--- src/rtl/xbar_rr_scheduler.sv ---
// Per-egress round-robin packet scheduler for the 4-input crossbar: each egress locks to one ingress from first beat to EOP.
// Define XBAR_SCHED_STATS_EN to add per-egress pkt_cnt / stall_cnt counters.
//
// state  | meaning
// IDLE   | egress free; arbitrates among requesters naming it, no beat moves
// LOCKED | egress owned by out_sel; beats pass until the owner's EOP transfers
module xbar_rr_scheduler #(
    parameter int NUM_IN  = 4,
    parameter int NUM_OUT = 6,
    parameter int DST_W   = 3,
    parameter int SEL_W   = 2
) (
    input  logic                     clk,
    input  logic                     rst,
    input  logic [NUM_IN-1:0]        req,
    input  logic [NUM_IN*DST_W-1:0]  req_dst,
    input  logic [NUM_IN-1:0]        req_eop,
    input  logic [NUM_OUT-1:0]       out_rdy,
    output logic [NUM_IN-1:0]        gnt,
    output logic [NUM_OUT-1:0]       out_wr,
    output logic [NUM_OUT*SEL_W-1:0] out_sel,
    output logic [NUM_OUT-1:0]       out_busy,
`ifdef XBAR_SCHED_STATS_EN
    output logic [NUM_OUT*16-1:0]    pkt_cnt,
    output logic [NUM_OUT*16-1:0]    stall_cnt,
`endif
    output logic                     dst_err
);
    typedef enum logic {IDLE = 1'b0, LOCKED = 1'b1} state_e;

    logic [NUM_IN-1:0] owned;
    logic [NUM_IN-1:0] bad_dst;

    // An input that already owns a locked egress may not compete for another one.
    always_comb begin
        owned = '0;
        for (int o = 0; o < NUM_OUT; o++)
            if (out_busy[o]) owned[out_sel[o*SEL_W +: SEL_W]] = 1'b1;
    end

    always_comb begin
        gnt = '0;
        for (int o = 0; o < NUM_OUT; o++)
            if (out_wr[o]) gnt[out_sel[o*SEL_W +: SEL_W]] = 1'b1;
    end

    always_comb begin
        bad_dst = '0;
        for (int i = 0; i < NUM_IN; i++)
            bad_dst[i] = req[i] && (int'(req_dst[i*DST_W +: DST_W]) >= NUM_OUT);
    end

    always_ff @(posedge clk or negedge rst) begin
        if (!rst)
            dst_err <= 1'b0;
        else if (|bad_dst)
            dst_err <= 1'b1;
    end

    for (genvar o = 0; o < NUM_OUT; o++) begin : g_egr
        state_e            state_q, state_d;
        logic [SEL_W-1:0]  sel_q, sel_d, ptr_q, ptr_d, pick, owner_nxt;
        logic [NUM_IN-1:0] cand;
        logic [DST_W-1:0]  own_dst;
        logic              own_req, own_eop, hit, last_beat;

        always_comb begin
            cand = '0;
            for (int i = 0; i < NUM_IN; i++)
                cand[i] = req[i] && !owned[i] && (int'(req_dst[i*DST_W +: DST_W]) == o);
        end

        // First candidate at or after ptr, wrapping modulo NUM_IN.
        always_comb begin
            int               idx;
            logic [SEL_W-1:0] idx_s;
            pick  = '0;
            hit   = 1'b0;
            idx   = 0;
            idx_s = '0;
            for (int j = 0; j < NUM_IN; j++) begin
                idx = int'(ptr_q) + j;
                if (idx >= NUM_IN) idx = idx - NUM_IN;
                idx_s = SEL_W'(idx);
                if (!hit && cand[idx_s]) begin
                    pick = idx_s;
                    hit  = 1'b1;
                end
            end
        end

        always_comb begin
            own_req = 1'b0;
            own_eop = 1'b0;
            own_dst = '0;
            for (int i = 0; i < NUM_IN; i++)
                if (sel_q == SEL_W'(i)) begin
                    own_req = req[i];
                    own_eop = req_eop[i];
                    own_dst = req_dst[i*DST_W +: DST_W];
                end
        end

        assign out_busy[o]               = (state_q == LOCKED);
        assign out_sel[o*SEL_W +: SEL_W] = sel_q;
        assign out_wr[o]  = out_busy[o] && own_req && out_rdy[o] && (int'(own_dst) == o);
        assign last_beat  = out_wr[o] && own_eop;
        assign owner_nxt  = (sel_q == SEL_W'(NUM_IN - 1)) ? '0 : sel_q + 1'b1;

        always_comb begin
            state_d = state_q;
            sel_d   = sel_q;
            ptr_d   = ptr_q;
            case (state_q)
                IDLE: begin
                    if (hit) begin
                        state_d = LOCKED;
                        sel_d   = pick;
                    end
                end
                LOCKED: begin
                    if (last_beat) begin
                        state_d = IDLE;
                        ptr_d   = owner_nxt;
                    end
                end
                default: state_d = IDLE;
            endcase
        end

        always_ff @(posedge clk or negedge rst) begin
            if (!rst) begin
                state_q <= IDLE;
                sel_q   <= '0;
                ptr_q   <= '0;
            end else begin
                state_q <= state_d;
                sel_q   <= sel_d;
                ptr_q   <= ptr_d;
            end
        end

`ifdef XBAR_SCHED_STATS_EN
        logic [15:0] pkt_q, stall_q;

        // Packet count wraps; stall count saturates.
        always_ff @(posedge clk or negedge rst) begin
            if (!rst) begin
                pkt_q   <= '0;
                stall_q <= '0;
            end else begin
                if (last_beat)
                    pkt_q <= pkt_q + 16'd1;
                if (out_busy[o] && own_req && !out_rdy[o] && (stall_q != 16'hFFFF))
                    stall_q <= stall_q + 16'd1;
            end
        end

        assign pkt_cnt[o*16 +: 16]   = pkt_q;
        assign stall_cnt[o*16 +: 16] = stall_q;
`endif
    end

endmodule
--- config.mk ---
export PLATFORM = asap7
export DESIGN_NAME = xbar_rr_scheduler
export DESIGN_NICKNAME = d
export VERILOG_FILES = /design/src/rtl/xbar_rr_scheduler.sv
export SDC_FILE = /design/constraint.sdc
export NUM_CORES = 1
export LEC_CHECK = 0
export BUFFER_PORTS_ARGS = -buffer_cell BUFx2_ASAP7_75t_R
export CORE_MARGIN = 1
export CORE_UTILIZATION = 50
export CORNER = TC
export DETAILED_ROUTE_END_ITERATION = 7
export GPL_TIMING_DRIVEN = 0
export PLACE_DENSITY = 0.87
export SYNTH_ARGS = -nofsm -noshare
export SYNTH_HDL_FRONTEND = slang
export SYNTH_SLANG_ARGS = --single-unit
--- constraint.sdc ---
# times in ps, capacitances in fF
create_clock -name clk -period 410 [get_ports clk]
set_input_delay 82 -clock clk [delete_from_list [all_inputs] [get_ports clk]]
set_output_delay 82 -clock clk [all_outputs]
set_load 0.5 [all_outputs]
==> results.md, run 1 <==
- CTS Sinks: 31
- Asr flop ratio synth: 100.0%
- Ports: 57
- Via density: 8.467
- DR WL M3: 828 um
- Vias in the first global route: 5061
- CP required: 328 ps
- M2 Routed Length: 463 um
- Drt pass-1 iters: 4
- Cell repeated most along the worst path: OR3x1
- Largest delay share family, worst path: compound AO/OA/AOI/OAI gates
- Mapped Cells: 502
- Inst Count DP: 658
- Worst Tran Pin Value: 143.1 ps
- Crit-path max FO: 7
- Final slew viol count: 0
- Total power draw: 920.8 uW
- Peak supply drop: 6.281 mV
- Root Buffer: BUFx4
- Chip Height: 12.67 um
- Routed wire length: 1.697 mm
- Synth top area cells: DFFASRHQNx1 (21%), AO21x1 (6.9%), AND3x1 (6.1%)
- # port buffers: 48
- GRT overflow: 0
- Critical path type: reg2out
- Crit path DAT: 381 ps
- M4 wire length: 326 um
- Worst min-delay path category: in2async
- Total of max-cap violations: 0
- Hold_ws: 47.31 ps
- Num CTS Buffers: 5
- # setup viols final: 4
- Register area share after synthesis: 20.65%
- Main synth FF type: DFFASRHQNx1
- Worst r2r src: g_egr[3].sel_q[0]
- CTS tree: done
- Via count: 5766
- NumNets Final: 631
- DRC: 0
- Design area: 67.51 sq um
- Crit-path max cell delay: 62 ps
- Area grow syn2layout: 18.60%
- Crit-path slowest cell: DFFASRHQNx1
- Cell taking the most area after synthesis: DFFASRHQNx1
- First-pass GRT wire length: 2.557 mm
- H-tree depth: 2
- Hold buffers post-CTS: 0
- Diode count: 0
- Final Cycle Share: 112.9%
- FF-to-FF path depth: 10
- GRT Total Usage: 12.35%
- Failing checks: negative setup slack
- Pwr dens: 13640 nW/um^2
- Minimum clock period: 463.1 ps
- Dpl hpwl: 1.282 mm
- Insertion delay to the later sink of the worst-skew pair: 56 ps
- Nature of the critical path endpoint: output pin
- R2R Setup Slk: 6 ps
- Mean Syn Cell Area: 0.1134 sq um
- Setup Skew: 3.811 ps
- Final GP Congestion: 0.7149
- F_max: 2160 MHz
- Yosys top cell area share: 20.65%
- ANT nets after route: 0
- Count leader, synth: AO21x1
- DIE WIDTH: 12.67 um
- Clk slew on worst S/H paths: 21 ps
- Reg2reg end: g_egr[4].sel_q[1]
- Average routed wire per standard cell: 2.492 um
- Core area: 112.0 sq um
- Max_slew headroom: 55.29%
- Most common library cells after synthesis: AO21x1 (45), INVx1 (41), AND3x1 (40)
- Initial Util: 50.81%
- Critical path cell sequence: BUFx12 > AND4x1 > OR3x1 > AND5x1 > OA211x2 > AO33x2 > AO21x1 > OR3x1 > BUFx3
- Seq cells post-synth: 31
- Die area: 160.5 sq um
- Largest net degree at the start of global routing: 32
- Mapped cell area: 56.92 sq um
- Cell Count, Final, Fillers Out: 681
- P_leak: 59.38 nW
- Unrepaired setup endpoints after global routing: yes
- Clock Path Buffers: 2
- Library cells used by synthesis: 45
- Final worst slack: -53.05 ps
- DP Area: 64.27 sq um
- DR iter-0 viols: 210
- Outcome: finished with violations
- Hold Vio Cnt, Final: 0
- CP bufs+invs: 2
- Yosys warning count: 1
- Share of layout cells above drive strength 1: 40.63%
- Crit path launch type: flop
- # rows: 39
[worst reg2reg max path, stage by stage, from the launching register on]
cell and delay [ps]:
DFFASRHQNx1 61, BUFx12 31, INVx8 8, BUFx3 21, AO33x2 42, OR5x2 64
OR4x2 60, AND3x2 28, AO21x2 30, AO32x1 35, INVx2 9
[layout by cell type (no fill, tap or decap), types with 4 or more instances in the layout]
cell          n
AND2x2       24
AND3x1       39
AND4x1       14
AND5x1        4
AO21x1       45
AO221x1       6
AO32x1       10
AO33x2        9
AOI21x1      14
BUFx2        66
BUFx3        29
BUFx4         5
BUFx6f        8
DFFASRHQNx1  31
INVx1        38
INVx2         9
INVx3         6
NAND2x1      32
NOR2x1       18
OA211x2      20
OA21x2       16
OA31x2        5
OA33x2        6
OAI21x1      19
OR2x2        17
OR3x1        27
OR4x1        13
OR5x1         5
TIEHIx1      31
[kinds of logic after synthesis]
family | after synthesis | synth area share, %
AND/OR/NAND/NOR | 203 | 33.04
AO/OA/AOI/OAI | 163 | 33.56
buffers and inverters | 98 | 10.99
flip-flops | 31 | 20.65
XOR/XNOR | 6 | 1.691
other | 1 | 0.07684
[state kept, by name (all words and copies together), names as in the netlist]
name,flops
g_egr.sel_q,12
dst_err,1
g_egr.ptr_q,12
g_egr.state_q,6
[where the power goes]
part / switching, mW / leakage (nW) / total [mW] / internal (mW)
registers: 0.0487 / 5.63 / 0.196 / 0.147
logic: 0.334 / 52.6 / 0.654 / 0.320
clock network: 0.0312 / 1.14 / 0.0716 / 0.0403
total: 0.414 / 59.4 / 0.921 / 0.507
[area by class of cell]
class | instances | area (sq um)
Tap cell | 78 | 2.274
Tie cell | 31 | 1.356
Buffer | 40 | 3.980
Clock buffer | 7 | 0.8894
Multi-Input combinational cell | 372 | 39.13
Sequential cell | 31 | 11.75
Timing Repair Buffer | 67 | 5.263
Fill cell | 619 | 44.51
Inverter | 55 | 2.858
[layer usage]
metal	GRT usage [%]	vias up	part of all wire (%)
M1	-	2019	-
M2	26.96	2894	27
M3	25.34	717	49
M4	4.687	121	19
M5	3.194	15	4.0
M6	0	0	0.59
M7	0	-	0
[through the flow]
| stage | setup slack [ps] | utilization [%] | setup TNS [ps] |
|---|---|---|---|
| final | -53.05 | 60.26 | -126.3 |
| after floorplan | 0.2060 | - | 0 |
| after global routing | -59.77 | 60.26 | -151.7 |
| after CTS | -53.12 | 59.63 | -119.8 |
| after global placement | -43.15 | 57.37 | -113.8 |
| after detailed placement | -44.41 | 57.37 | -115.5 |
[worst max path at each step]
stage	cells past startpoint	end	slack, ps	from
detailed placement	11	gnt[1]	-44	req_dst[5]
global route	9	gnt[1]	-60	g_egr[3].sel_q[0]
finish	9	gnt[1]	-53	g_egr[3].sel_q[0]
floorplan	10	gnt[1]	0.2	req_dst[4]
CTS	9	gnt[1]	-53	g_egr[3].sel_q[0]
global placement	11	gnt[1]	-43	req_dst[5]
[what timing repair did]
action	CTS	global route
setup endpoints to repair	4	7
resized for setup	22	6
setup buffers	15	4
pin swaps	7	3
cloned	0	0
(Power assumes the default switching activity.)
==> inputs of run 2 (changes only) <==
Settings changed: CAP_MARGIN set to 0, PLACE_DENSITY 0.87 to 0.8.
==> results.md, run 2 (synthesized netlist as in run 1, its figures left out) <==
- CTS tree: done
- Core area: 112.0 sq um (unchanged)
- Pwr dens: 13710 nW/um^2 (+0.52%)
- Average routed wire per standard cell: 2.478 um (-0.55%)
- Setup TNS: -140.7 ps (-14.38 ps)
- Crit path DAT: 376 ps (-5 ps)
- Failing checks: negative setup slack
- GRT overflow: 0 (unchanged)
- First-pass GRT wire length: 2.568 mm (+0.43%)
- Worst Tran Pin Value: 141.3 ps (-1.795 ps)
- Via count: 5800 (+0.59%)
- Outcome: finished with violations
- # setup viols final: 4 (unchanged)
- Crit path launch type: flop
- CP required: 328 ps (about the same)
- DR iter-0 viols: 213 (+1.4%)
- DRC: 0 (unchanged)
- Die area: 160.5 sq um (unchanged)
- ANT nets after route: 0 (unchanged)
- Area grow syn2layout: 20.90%
- Share of layout cells above drive strength 1: 42.18% (+1.6 points)
- Clk slew on worst S/H paths: 20 ps (about the same)
- P_leak: 61.79 nW (+4.1%)
- Largest regs: g_egr.ptr_q (12), g_egr.sel_q (12), g_egr.state_q (6)
- Via density: 8.382 (-1.0%)
- Largest net degree at the start of global routing: 32 (unchanged)
- Max_slew headroom: 55.85% (+0.56 points)
- Total of max-cap violations: 0 (unchanged)
- Crit-path max FO: 7 (unchanged)
- Root Buffer: BUFx4
- Final worst slack: -47.72 ps (+5.334 ps)
- Vias in the first global route: 5057 (-0.079%)
- NumNets Final: 642 (+1.7%)
- Final GP Congestion: 0.7319 (+2.4%)
- Final Cycle Share: 111.6% (-1.3 points)
- Commonest non-fill, non-tap cell in the layout: BUFx2
- Nature of the critical path endpoint: output pin
- Peak supply drop: 7.517 mV (+20%)
- Pre-CTS setup slack: -42.30 ps (+2.104 ps)
- Setup Skew: 3.740 ps (-0.07075 ps)
- Design area: 68.82 sq um (+1.9%)
- Hold_ws: 46.56 ps (-0.7518 ps)
- Unrepaired setup endpoints after global routing: yes
- Drt pass-1 iters: 4 (unchanged)
- # port buffers: 48 (unchanged)
- Ports: 57 (unchanged)
- F_max: 2185 MHz (+1.2%)
- Final slew viol count: 0 (unchanged)
- Total power draw: 943.5 uW (+2.5%)
- Critical path type: reg2out
- Clock Path Buffers: 2 (unchanged)
- H-tree depth: 2 (unchanged)
- Commonest cells after routing, fill and taps aside: BUFx2 (66), AO21x1 (45), BUFx3 (39), AND3x1 (39), INVx1 (38)
- Initial Util: 50.81% (unchanged)
- Minimum clock period: 457.7 ps (-5.334 ps)
- Worst min-delay path category: in2async
- DP Area: 64.27 sq um (unchanged)
- GRT Total Usage: 12.52% (+0.17 points)
- Insertion delay to the later sink of the worst-skew pair: 57 ps (about the same)
- Num CTS Buffers: 5 (unchanged)
- Hold Vio Cnt, Final: 0 (unchanged)
- CTS Sinks: 31 (unchanged)
- Filler cells: 613 (-0.97%)
- Hold buffers post-CTS: 0 (unchanged)
- Dpl hpwl: 1.266 mm (-1.3%)
- Routed wire length: 1.715 mm (+1.1%)
- Diode count: 0 (unchanged)
- Chip Height: 12.67 um (unchanged)
- DIE WIDTH: 12.67 um (unchanged)
- # rows: 39 (unchanged)
-- run 2: cell count changes in the layout (fill, tap and decap cells not counted) --
cell	previous run	this run
NAND2x2	0	1
NOR2x1	18	16
AND2x4	1	2
NOR2x2	0	2
BUFx3	29	39
BUFx6f	8	11
NAND2x1	32	31
AND2x2	24	23
BUFx4f	2	0
-- run 2: power by group --
group	internal (mW)	switching, mW	leakage (nW)
Clock	0.0403	0.0319	1.14
Sequential	0.147	0.0478	5.63
Combinational	0.336	0.340	55.0
-- run 2: layout make-up --
| class | count | area (sq um) | share of cell area, % |
|---|---|---|---|
| Sequential cell | 31 | 11.75 | 17.08 |
| Tie cell | 31 | 1.356 | 1.970 |
| Multi-Input combinational cell | 372 | 39.37 | 57.20 |
| Inverter | 55 | 2.858 | 4.153 |
| Tap cell | 78 | 2.274 | 3.305 |
| Timing Repair Buffer | 78 | 6.299 | 9.153 |
| Clock buffer | 7 | 0.8894 | 1.292 |
| Buffer | 40 | 4.024 | 5.847 |
-- run 2: timing repair --
action	4_1_cts	5_1_grt
pin swaps	7	12
endpoints found under the setup margin	4	9
setup buffers	21	9
gates resized for setup	30	5
-- run 2: worst max-delay path, stage by stage, from the launching register on --
cell	delay (ps)
DFFASRHQNx1	62
BUFx12	33
AND4x1	18
OR3x1	28
AND5x1	23
OA211x2	41
AO33x2	41
AO21x1	22
OR3x1	29
BUFx3	19
-- run 2: layer usage --
metal	routed length, um	share of wire (%)	global-route usage (%)	up-vias
M7	0	0	0	-
M6	6	0.35	0.03867	0
M5	92	5.4	4.106	11
M4	308	18	4.000	131
M3	817	48	25.27	684
M2	491	29	27.74	2933
M1	-	-	-	2041
-- run 2: worst paths after layout --
kind	start	to	slack, ps	cells past startpoint
max in group asynchronous	rst	g_egr[4].ptr_q[1]	331	1
setup reg to reg	g_egr[5].sel_q[0]	g_egr[4].sel_q[0]	5	11
hold reg to reg	g_egr[0].ptr_q[1]	g_egr[0].ptr_q[1]	71	1
hold / removal	rst	g_egr[3].ptr_q[0]	47	1
setup / recovery	g_egr[3].sel_q[0]	gnt[1]	-48	9
min in group clk	g_egr[0].ptr_q[1]	g_egr[0].ptr_q[1]	71	1
-- run 2: stage by stage --
stage	std cells	util (%)
2_1_floorplan	532	-
3_3_place_gp	658	57.37
3_5_place_dp	658	57.37
4_1_cts	683	60.41
5_1_grt	692	61.43
6_report	692	61.43
==> inputs of run 3 (changes only) <==
Settings changed: SKIP_LAST_GASP set to 1.
==> results.md, run 3 (synthesized netlist as in run 1, its figures left out) <==
- Outcome: finished with violations
- Failing checks: negative setup slack
- Critical path cell sequence: BUFx12 > AND4x1 > OR3x1 > AND5x1 > OA211x2 > AO33x2 > AO21x1 > OR3x1 > BUFx3
- Setup Skew: 3.682 ps (-0.05852 ps)
- Cell repeated most along the worst path: OR3x1
- Register Area: 11.75 sq um (unchanged)
- NumNets Final: 642 (unchanged)
- Largest net degree at the start of global routing: 32 (unchanged)
- F_max: 2187 MHz (+0.12%)
- Clk slew on worst S/H paths: 20 ps (about the same)
- Initial Util: 50.81% (unchanged)
- DIE WIDTH: 12.67 um (unchanged)
- Total of max-cap violations: 0 (unchanged)
- DR iter-0 viols: 166 (-22%)
- CP bufs+invs: 2 (unchanged)
- Die area: 160.5 sq um (unchanged)
- H-tree depth: 2 (unchanged)
- Pwr dens: 13710 nW/um^2 (about the same)
- Peak supply drop: 7.545 mV (+0.38%)
- Filler cells: 616 (+0.49%)
- Final GP Congestion: 0.7319 (unchanged)
- Final Util: 61.37% (-0.065 points)
- Hold Vio Cnt, Final: 0 (unchanged)
- Setup TNS: -138.3 ps (+2.359 ps)
- Total power draw: 942.4 uW (-0.12%)
- Area of the multi-input gates: 39.31 sq um (-0.15%)
- Dpl hpwl: 1.266 mm (unchanged)
- Crit-path max FO: 7 (unchanged)
- Inst Count DP: 658 (unchanged)
- Area grow syn2layout: 20.77%
- Total stage count of the critical path: 9 (unchanged)
- Crit-path slowest cell: DFFASRHQNx1
- Cell Count, Final, Fillers Out: 692 (unchanged)
- Hold_ws: 46.95 ps (+0.3893 ps)
- Crit path DAT: 375 ps (about the same)
- FF-to-FF path depth: 10 (-1)
- Core area: 112.0 sq um (unchanged)
- Routed wire length: 1.720 mm (+0.29%)
- Drt pass-1 iters: 4 (unchanged)
- Final slew viol count: 0 (unchanged)
- Chip Height: 12.67 um (unchanged)
- Via density: 8.442 (+0.72%)
- Insertion delay to the later sink of the worst-skew pair: 57 ps (about the same)
- Worst min-delay path category: in2async
- Max_slew headroom: 55.71% (-0.14 points)
- Share of layout cells above drive strength 1: 42.18% (unchanged)
- Largest regs: g_egr.ptr_q (12), g_egr.sel_q (12), g_egr.state_q (6)
- Commonest cells after routing, fill and taps aside: BUFx2 (67), AO21x1 (45), AND3x1 (39), INVx1 (38), BUFx3 (38)
- CTS tree: done
- Root Buffer: BUFx4
- Final worst slack: -47.17 ps (+0.5495 ps)
- Clock Path Buffers: 2 (unchanged)
- Minimum clock period: 457.2 ps (-0.5495 ps)
- Num CTS Buffers: 5 (unchanged)
- Crit path launch type: flop
- ANT nets after route: 0 (unchanged)
- GRT overflow: 0 (unchanged)
- First-pass GRT wire length: 2.560 mm (-0.31%)
- Worst Tran Pin Value: 141.7 ps (+0.4478 ps)
- Ports: 57 (unchanged)
- Critical path type: reg2out
- Crit-path max cell delay: 62 ps (about the same)
- Via count: 5842 (+0.72%)
- # port buffers: 48 (unchanged)
- P_leak: 61.65 nW (-0.23%)
- Average routed wire per standard cell: 2.486 um (+0.29%)
- # rows: 39 (unchanged)
- DRC: 0 (unchanged)
- CTS Sinks: 31 (unchanged)
- Final Cycle Share: 111.5% (-0.13 points)
- GRT Total Usage: 12.47% (-0.052 points)
- # setup viols final: 4 (unchanged)
- Unrepaired setup endpoints after global routing: yes
- Vias in the first global route: 5051 (-0.12%)
- Nature of the critical path endpoint: output pin
- Diode count: 0 (unchanged)
- CP required: 328 ps (about the same)
- Commonest non-fill, non-tap cell in the layout: BUFx2
- Largest delay share family, worst path: compound AO/OA/AOI/OAI gates
[run 3: metal layers]
metal / global-route usage [%] / wire length (um)
M2: 27.70 / 490
M3: 25.17 / 824
M4: 4.025 / 308
M5: 3.980 / 90
M6: 0 / 5
M7: 0 / 0
[run 3: worst register-to-register path, stage by stage, from the launching register on]
cell	delay [ps]
DFFASRHQNx1	70
BUFx3	31
BUFx3	22
AO33x2	40
OR5x1	58
BUFx6f	29
OR4x1	40
AO32x1	36
AO21x1	25
AO21x1	22
AOI22x1	14
[run 3: power by group]
part           switching [mW]  internal (mW)  leakage [nW]  total, mW
sequential             0.0480          0.147          5.63      0.195
clock                  0.0316         0.0403          1.14     0.0719
combinational           0.340          0.336          54.9      0.676
total                   0.419          0.523          61.6      0.942
[run 3: layout make-up]
class / count / share of cell area [%]
repair buffers: 78 / 9.141
multi-input cells: 372 / 57.18
clock buffers: 7 / 1.294
plain buffers: 40 / 5.854
flip-flops and latches: 31 / 17.09
well taps: 78 / 3.309
tie cells: 31 / 1.972
inverters: 55 / 4.157
[run 3: through the flow]
| stage | area, sq um | worst slack (ps) |
|---|---|---|
| global route | 68.74 | -55.88 |
| global placement | 64.27 | -41.99 |
| floorplan | 58.50 | 0.2060 |
| detailed placement | 64.27 | -42.30 |
| finish | 68.74 | -47.17 |
| CTS | 67.40 | -50.25 |
[run 3: timing repair]
| item | in CTS | in global routing |
|---|---|---|
| setup endpoints to repair | 4 | 12 |
| hold buffers | 0 | 0 |
| setup buffers | 21 | 9 |
| gates resized for setup | 25 | 8 |
| pin swaps | 7 | 12 |
| hold endpoints to repair | 0 | 0 |
[run 3: final timing paths]
kind	to	start	slack [ps]
min in group clk	g_egr[0].state_q	g_egr[0].state_q	71
max	gnt[1]	g_egr[3].sel_q[0]	-47
min reg2reg	g_egr[0].state_q	g_egr[0].state_q	71
min	g_egr[3].ptr_q[0]	rst	47
max in group asynchronous	g_egr[4].ptr_q[1]	rst	331
max reg2reg	g_egr[5].sel_q[0]	g_egr[4].sel_q[0]	5
